File: src/rtl/neuron_bp.sv
// neuron_bp: backward pass for a single 3-input sigmoid neuron in signed Q format.
//
// A pass is requested with start (while idle and enabled). All data inputs are captured,
// then one shared Q multiplier is time-multiplexed over the sequence
//   s = y*(1-y), delta = err*s, g = lr*delta,
//   e_prev_i = delta*w_i (i = 1..3, b_new = b - g on the first of these),
//   w_i_new = w_i - g*a_i (i = 1..3),
// after which done strobes for one enabled cycle. busy covers every non-idle cycle.
//
// Parameters:
//   WIDTH  data word width in bits
//   FBITS  fractional bits of the Q format
//
// Ports:
//   clk, rst (async, active-low), en (clock enable), start (request a pass)
//   a_1..a_3, w_1..w_3, b, y, err, lr   signed data inputs
//   delta, e_prev_1..3, w_1..3_new, b_new  registered signed results
//   busy, done                          status
//
// Build option:
//   NEURON_BP_SAT_EN  when defined, the bias/weight update subtractions saturate to the
//                     signed range instead of wrapping. Multiplies always truncate.

module neuron_bp #(
    parameter int WIDTH = 32,
    parameter int FBITS = 24
) (
    input  logic             clk,
    input  logic             rst,
    input  logic             en,
    input  logic             start,
    input  logic [WIDTH-1:0] a_1,
    input  logic [WIDTH-1:0] a_2,
    input  logic [WIDTH-1:0] a_3,
    input  logic [WIDTH-1:0] w_1,
    input  logic [WIDTH-1:0] w_2,
    input  logic [WIDTH-1:0] w_3,
    input  logic [WIDTH-1:0] b,
    input  logic [WIDTH-1:0] y,
    input  logic [WIDTH-1:0] err,
    input  logic [WIDTH-1:0] lr,
    output logic [WIDTH-1:0] delta,
    output logic [WIDTH-1:0] e_prev_1,
    output logic [WIDTH-1:0] e_prev_2,
    output logic [WIDTH-1:0] e_prev_3,
    output logic [WIDTH-1:0] w_1_new,
    output logic [WIDTH-1:0] w_2_new,
    output logic [WIDTH-1:0] w_3_new,
    output logic [WIDTH-1:0] b_new,
    output logic             busy,
    output logic             done
);

    localparam logic [WIDTH-1:0] ONE = WIDTH'(1) << FBITS;

    typedef enum logic [2:0] {
        StIdle, StDeriv, StDelta, StScale, StProp, StUpd, StDone
    } state_e;

    state_e           state_q;
    logic [1:0]       idx_q;
    logic [WIDTH-1:0] a1_q, a2_q, a3_q, w1_q, w2_q, w3_q, b_q, y_q, err_q, lr_q;
    logic [WIDTH-1:0] s_q, g_q;

    // Subtraction used for the bias and weight updates.
    function automatic logic [WIDTH-1:0] sub_q(input logic [WIDTH-1:0] x,
                                               input logic [WIDTH-1:0] z);
`ifdef NEURON_BP_SAT_EN
        logic [WIDTH:0] diff;
        diff = {x[WIDTH-1], x} - {z[WIDTH-1], z};
        // Sign bit and guard bit disagree only on overflow; guard bit gives the true sign.
        if (diff[WIDTH] != diff[WIDTH-1]) begin
            sub_q = diff[WIDTH] ? {1'b1, {(WIDTH-1){1'b0}}} : {1'b0, {(WIDTH-1){1'b1}}};
        end else begin
            sub_q = diff[WIDTH-1:0];
        end
`else
        sub_q = x - z;
`endif
    endfunction

    // Operand selection for the shared multiplier.
    logic [WIDTH-1:0] op_a, op_b, a_sel, w_sel;

    always_comb begin
        a_sel = a1_q;
        w_sel = w1_q;
        case (idx_q)
            2'd2:    begin a_sel = a2_q; w_sel = w2_q; end
            2'd3:    begin a_sel = a3_q; w_sel = w3_q; end
            default: begin a_sel = a1_q; w_sel = w1_q; end
        endcase
    end

    always_comb begin
        op_a = '0;
        op_b = '0;
        case (state_q)
            StDeriv: begin op_a = y_q;   op_b = ONE - y_q; end
            StDelta: begin op_a = err_q; op_b = s_q;       end
            StScale: begin op_a = lr_q;  op_b = delta;     end
            StProp:  begin op_a = delta; op_b = w_sel;     end
            StUpd:   begin op_a = g_q;   op_b = a_sel;     end
            default: ;
        endcase
    end

    // Sign-extend to 2*WIDTH so the unsigned product equals the signed product.
    logic [2*WIDTH-1:0] prod;
    logic [WIDTH-1:0]   mul_res;
    logic               unused_prod;

    assign prod        = {{WIDTH{op_a[WIDTH-1]}}, op_a} * {{WIDTH{op_b[WIDTH-1]}}, op_b};
    // Arithmetic shift by FBITS then keep the low WIDTH bits == this slice.
    assign mul_res     = prod[FBITS +: WIDTH];
    assign unused_prod = ^prod;

    always_ff @(posedge clk or negedge rst) begin
        if (!rst) begin
            state_q  <= StIdle;
            idx_q    <= 2'd0;
            a1_q     <= '0;
            a2_q     <= '0;
            a3_q     <= '0;
            w1_q     <= '0;
            w2_q     <= '0;
            w3_q     <= '0;
            b_q      <= '0;
            y_q      <= '0;
            err_q    <= '0;
            lr_q     <= '0;
            s_q      <= '0;
            g_q      <= '0;
            delta    <= '0;
            e_prev_1 <= '0;
            e_prev_2 <= '0;
            e_prev_3 <= '0;
            w_1_new  <= '0;
            w_2_new  <= '0;
            w_3_new  <= '0;
            b_new    <= '0;
            busy     <= 1'b0;
            done     <= 1'b0;
        end else if (en) begin
            case (state_q)
                StIdle: begin
                    if (start) begin
                        a1_q    <= a_1;
                        a2_q    <= a_2;
                        a3_q    <= a_3;
                        w1_q    <= w_1;
                        w2_q    <= w_2;
                        w3_q    <= w_3;
                        b_q     <= b;
                        y_q     <= y;
                        err_q   <= err;
                        lr_q    <= lr;
                        busy    <= 1'b1;
                        state_q <= StDeriv;
                    end
                end
                StDeriv: begin
                    s_q     <= mul_res;
                    state_q <= StDelta;
                end
                StDelta: begin
                    delta   <= mul_res;
                    state_q <= StScale;
                end
                StScale: begin
                    g_q     <= mul_res;
                    idx_q   <= 2'd1;
                    state_q <= StProp;
                end
                StProp: begin
                    case (idx_q)
                        2'd1:    e_prev_1 <= mul_res;
                        2'd2:    e_prev_2 <= mul_res;
                        default: e_prev_3 <= mul_res;
                    endcase
                    if (idx_q == 2'd1) begin
                        b_new <= sub_q(b_q, g_q);
                    end
                    if (idx_q == 2'd3) begin
                        idx_q   <= 2'd1;
                        state_q <= StUpd;
                    end else begin
                        idx_q <= idx_q + 2'd1;
                    end
                end
                StUpd: begin
                    case (idx_q)
                        2'd1:    w_1_new <= sub_q(w_sel, mul_res);
                        2'd2:    w_2_new <= sub_q(w_sel, mul_res);
                        default: w_3_new <= sub_q(w_sel, mul_res);
                    endcase
                    if (idx_q == 2'd3) begin
                        idx_q   <= 2'd0;
                        done    <= 1'b1;
                        state_q <= StDone;
                    end else begin
                        idx_q <= idx_q + 2'd1;
                    end
                end
                StDone: begin
                    done    <= 1'b0;
                    busy    <= 1'b0;
                    state_q <= StIdle;
                end
                default: begin
                    state_q <= StIdle;
                end
            endcase
        end
    end

endmodule

File: config.mk
export PLATFORM = asap7
export DESIGN_NAME = neuron_bp
export DESIGN_NICKNAME = d
export VERILOG_FILES = /design/src/rtl/neuron_bp.sv
export SDC_FILE = /design/constraint.sdc
export NUM_CORES = 2
export LEC_CHECK = 0
export ABC_AREA = 0
export BUFFER_PORTS_ARGS = -buffer_cell BUFx2_ASAP7_75t_R
export CAP_MARGIN = 20
export CORE_ASPECT_RATIO = 1.75
export CORE_MARGIN = 1.2
export CORE_UTILIZATION = 28
export CORNER = WC
export CTS_CLUSTER_DIAMETER = 5
export DETAILED_ROUTE_END_ITERATION = 16
export HOLD_SLACK_MARGIN = 2.0
export PLACE_DENSITY = 0.42
export SETUP_SLACK_MARGIN = 40.0
export SLEW_MARGIN = 20
export SYNTH_ARGS = -nofsm -noshare
export SYNTH_HDL_FRONTEND = slang
export SYNTH_SLANG_ARGS = --single-unit
File: constraint.sdc
# times in ps, capacitances in fF
create_clock -name clk -period 5560 [get_ports clk]
set_input_delay 556 -clock clk [delete_from_list [all_inputs] [get_ports clk]]
set_output_delay 556 -clock clk [all_outputs]
set_load 1 [all_outputs]
==> impl_metrics.xml <==
<?xml version="1.0" encoding="UTF-8"?>
<metrics>
  <group name="outcome">
    <metric name="result_of_the_run" unit="">finished, final reports clean</metric>
  </group>
  <group name="sta">
    <metric name="finalHoldViolations" unit="">0</metric>
    <metric name="whs" unit="ps">88.2</metric>
    <metric name="timing.final.crit_period" unit="ps">3032</metric>
    <metric name="final.period_utilization" unit="">0.545</metric>
    <metric name="maxSlewHeadroom" unit="">0.193</metric>
    <metric name="worst_slew_pin_slew" unit="ps">258</metric>
    <metric name="final-setup-viol-count" unit="">0</metric>
    <metric name="slew_violations" unit="">0</metric>
    <metric name="layout_setup_ws" unit="ps">2528</metric>
    <metric name="max_frequency" unit="GHz">0.330</metric>
    <metric name="tns" unit="ps">0</metric>
    <metric name="rsz_0062_raised_after_global_routing" unit="">false</metric>
    <metric name="final.setup_skew" unit="ps">26.1</metric>
  </group>
  <group name="clock_tree">
    <metric name="cts_hold_buf" unit="">0</metric>
    <metric name="cts_root_buf" unit="">BUFx16f</metric>
    <metric name="worst_skew_pair.late_latency" unit="ps">149</metric>
    <metric name="htree_levels" unit="">3</metric>
    <metric name="number_of_clock_sinks_seen_by_cts" unit="">647</metric>
    <metric name="cts_buffers" unit="">80</metric>
    <metric name="tritoncts" unit="">built</metric>
    <metric name="cts-resized-gates" unit="">0</metric>
    <metric name="clock_path_buffers" unit="">3</metric>
    <metric name="clk_transition_reported_paths" unit="ps">18</metric>
    <metric name="postCtsSetupRepairBufs" unit="">0</metric>
  </group>
  <group name="critical_path">
    <metric name="worst-setup-path-type" unit="">reg -&gt; reg</metric>
    <metric name="crit_arrival" unit="ps">3137</metric>
    <metric name="number_of_buffer_and_inverter_instances_along_the_worst_setup_path" unit="">7</metric>
    <metric name="start_kind" unit="">flip-flop</metric>
    <metric name="timing.reg2reg.worst_path_depth" unit="">44</metric>
    <metric name="critPathMaxStageDelay" unit="ps">147</metric>
    <metric name="required" unit="ps">5665</metric>
    <metric name="critical_path.top_delay_family" unit="">XOR/XNOR gates</metric>
    <metric name="critical_path.max_fanout" unit="">20</metric>
    <metric name="critical_path_depth" unit="">44</metric>
    <metric name="critPathCaptureType" unit="">flip-flop</metric>
    <metric name="critical-path-top-cell-by-count" unit="">XNOR2x2</metric>
    <metric name="slowest_stage" unit="">FAx1</metric>
  </group>
  <group name="synth">
    <metric name="number_of_flip_flops_and_latches_in_the_synthesized_netlist" unit="">647</metric>
    <metric name="synth_area_per_cell" unit="µm²">0.119</metric>
    <metric name="post_synth_inst_count" unit="">8681</metric>
    <metric name="ys_seq_area_frac" unit="">0.238</metric>
    <metric name="ys_warn_count" unit="">1</metric>
    <metric name="yosysUniqueCellTypes" unit="">52</metric>
    <metric name="synth_area" unit="µm²">1030</metric>
  </group>
  <group name="floorplanning">
    <metric name="design.die.area" unit="µm²">3990</metric>
    <metric name="start_util" unit="">0.282</metric>
    <metric name="std_cell_rows" unit="">296</metric>
    <metric name="die-width" unit="µm">48.3</metric>
    <metric name="total_i_o_pin_count" unit="">582</metric>
    <metric name="floorplan.core_area" unit="µm²">3660</metric>
    <metric name="fp.dieH" unit="µm">82.7</metric>
  </group>
  <group name="route">
    <metric name="dr_total_vias" unit="">77800</metric>
    <metric name="wirelength" unit="µm">39400</metric>
    <metric name="initialDrtViolationCount" unit="">1718</metric>
    <metric name="ant_nets" unit="">0</metric>
    <metric name="drc" unit="">0</metric>
    <metric name="drt_pass1_iterations" unit="">5</metric>
    <metric name="detail_route.wl_per_cell" unit="µm">3.76</metric>
    <metric name="viasPerCell" unit="">7.42</metric>
  </group>
  <group name="place">
    <metric name="detailed_place.area" unit="µm²">1100</metric>
    <metric name="dp.final_hpwl" unit="µm">32500</metric>
    <metric name="place_congestion" unit="">0.650</metric>
    <metric name="dp_slack" unit="ps">2508</metric>
    <metric name="port_buffers" unit="">581</metric>
  </group>
  <group name="finish">
    <metric name="drive_gt1_frac" unit="">0.335</metric>
    <metric name="multi_input_area" unit="µm²">661</metric>
    <metric name="flow.area_growth_from_synthesis" unit="%">11.8</metric>
    <metric name="postLayoutCellArea" unit="µm²">1150</metric>
    <metric name="filler_cell_count" unit="">18000</metric>
    <metric name="final_net_count" unit="">10900</metric>
    <metric name="most_frequent_cells_in_the_layout" unit="">INVx1, AND2x2, FAx1</metric>
    <metric name="num_antenna_cells" unit="">0</metric>
    <metric name="most_common_cell_after_layout_fill_and_taps_aside" unit="">INVx1</metric>
    <metric name="sequential_cell_area" unit="µm²">245</metric>
  </group>
  <group name="grt">
    <metric name="globalRouteTotalUtil" unit="">0.116</metric>
    <metric name="grt_pass1_vias" unit="">72200</metric>
    <metric name="grt_first_pass_wirelength" unit="µm">53700</metric>
    <metric name="grt_start_max_net_pins" unit="">96</metric>
    <metric name="grt-ovfl-total" unit="">0</metric>
  </group>
  <group name="hold_path">
    <metric name="timing.hold.worst_path_depth" unit="">1</metric>
    <metric name="timing.hold.worst.class" unit="">reg -&gt; reg</metric>
  </group>
  <group name="job">
    <metric name="cap_violations" unit="">0</metric>
  </group>
</metrics>
-- routing by layer --
| layer | vias up | global-route usage | routed length (µm) |
|---|---|---|---|
| M7 | - | 0.00519 | 217 |
| M6 | 20 | 0.000341 | 14 |
| M5 | 22 | 0.0439 | 2420 |
| M4 | 677 | 0.0225 | 2400 |
| M3 | 3961 | 0.279 | 22500 |
| M2 | 47300 | 0.207 | 11900 |
| M1 | 25800 | - | - |
-- stage by stage --
stage | util | instances
floorplan | - | 9327
global placement | 0.301 | 10300
detailed placement | 0.301 | 10300
CTS | 0.314 | 10500
global route | 0.315 | 10500
finish | 0.315 | 10500
-- cell usage after synthesis, drive strengths merged --
library cell,instances,area [µm²]
TIEHI,1,0.0437
AOI21,40,4.67
OA222,2,0.350
AO31,7,1.63
AND5,19,2.39
OR2,91,7.96
DFFASRHQN,647,245
XOR2,138,22.1
AND3,310,27.1
OA21,278,28.4
NAND2,549,48.1
NAND3,18,3.02
OAI22,44,6.42
OR5,20,2.33
OA22,10,1.46
AO32,15,1.75
AO22,8,1.05
AND4,55,5.61
BUF,493,37.1
AND2,1054,92.2
AOI211,9,1.57
OAI21,30,3.50
AOI22,4,0.583
AO222,2,0.350
OR4,28,2.87
XNOR2,390,62.6
NOR3,9,1.44
NOR2,302,26.5
AO221,68,9.91
INV,2038,89.2
AO21,671,58.7
OA221,1,0.233
OA31,7,1.53
OA211,128,14.9
FA,890,182
MAJ,184,24.1
AOI221,6,1.22
AO211,14,3.27
OR3,101,8.84
-- layout make-up --
cell class,count,area share
sequential,647,0.213
multi-input combinational,5502,0.573
inverter,2038,0.0773
tap,741,0.0187
timing repair buffer,760,0.0518
clock inverter,51,0.00896
clock buffer,98,0.0329
tie,647,0.0245
-- worst reg2reg max path, delay by kind of cell, from the launching register on --
kind | cells | stage delay, ps
AOI/OAI and AO/OA | 3 | 130
adders and majority gates | 8 | 838
and+or+nand+nor | 11 | 696
xor gates and xnor gates | 15 | 871
buffers and inverters | 7 | 333
DFF | 1 | 123
-- cells by family (layout without fill, tap and decap cells) --
family                     count (synthesis)  after routing  share of synthesized area
DFF                                      647            647                      0.238
xor gates and xnor gates                 528            528                     0.0821
buffers and inverters                   2531           2947                      0.122
and+or+nand+nor                         2556           2556                      0.221
AOI/OAI and AO/OA                       1344           1344                      0.137
other                                      1            647                  0.0000424
adders and majority gates               1074           1074                      0.199
-- final timing paths --
check,startpoint,slack [ps],end
worst min-delay path,s_q[5]$_DFFE_PN0P_,88,s_q[5]$_DFFE_PN0P_
worst max-delay path,y_q[3]$_DFFE_PN0P_,2528,w_3_new[31]$_DFFE_PN0P_
min in group asynchronous,rst,413,e_prev_1[15]$_DFFE_PN0P_
worst min register to register,s_q[5]$_DFFE_PN0P_,88,s_q[5]$_DFFE_PN0P_
worst max register to register,y_q[3]$_DFFE_PN0P_,2528,w_3_new[31]$_DFFE_PN0P_
max in group asynchronous,rst,4577,w3_q[20]$_DFFE_PN0P_
Power is not shown: default switching activity piles up to over one toggle a cycle in this logic, so the estimate is an artifact.
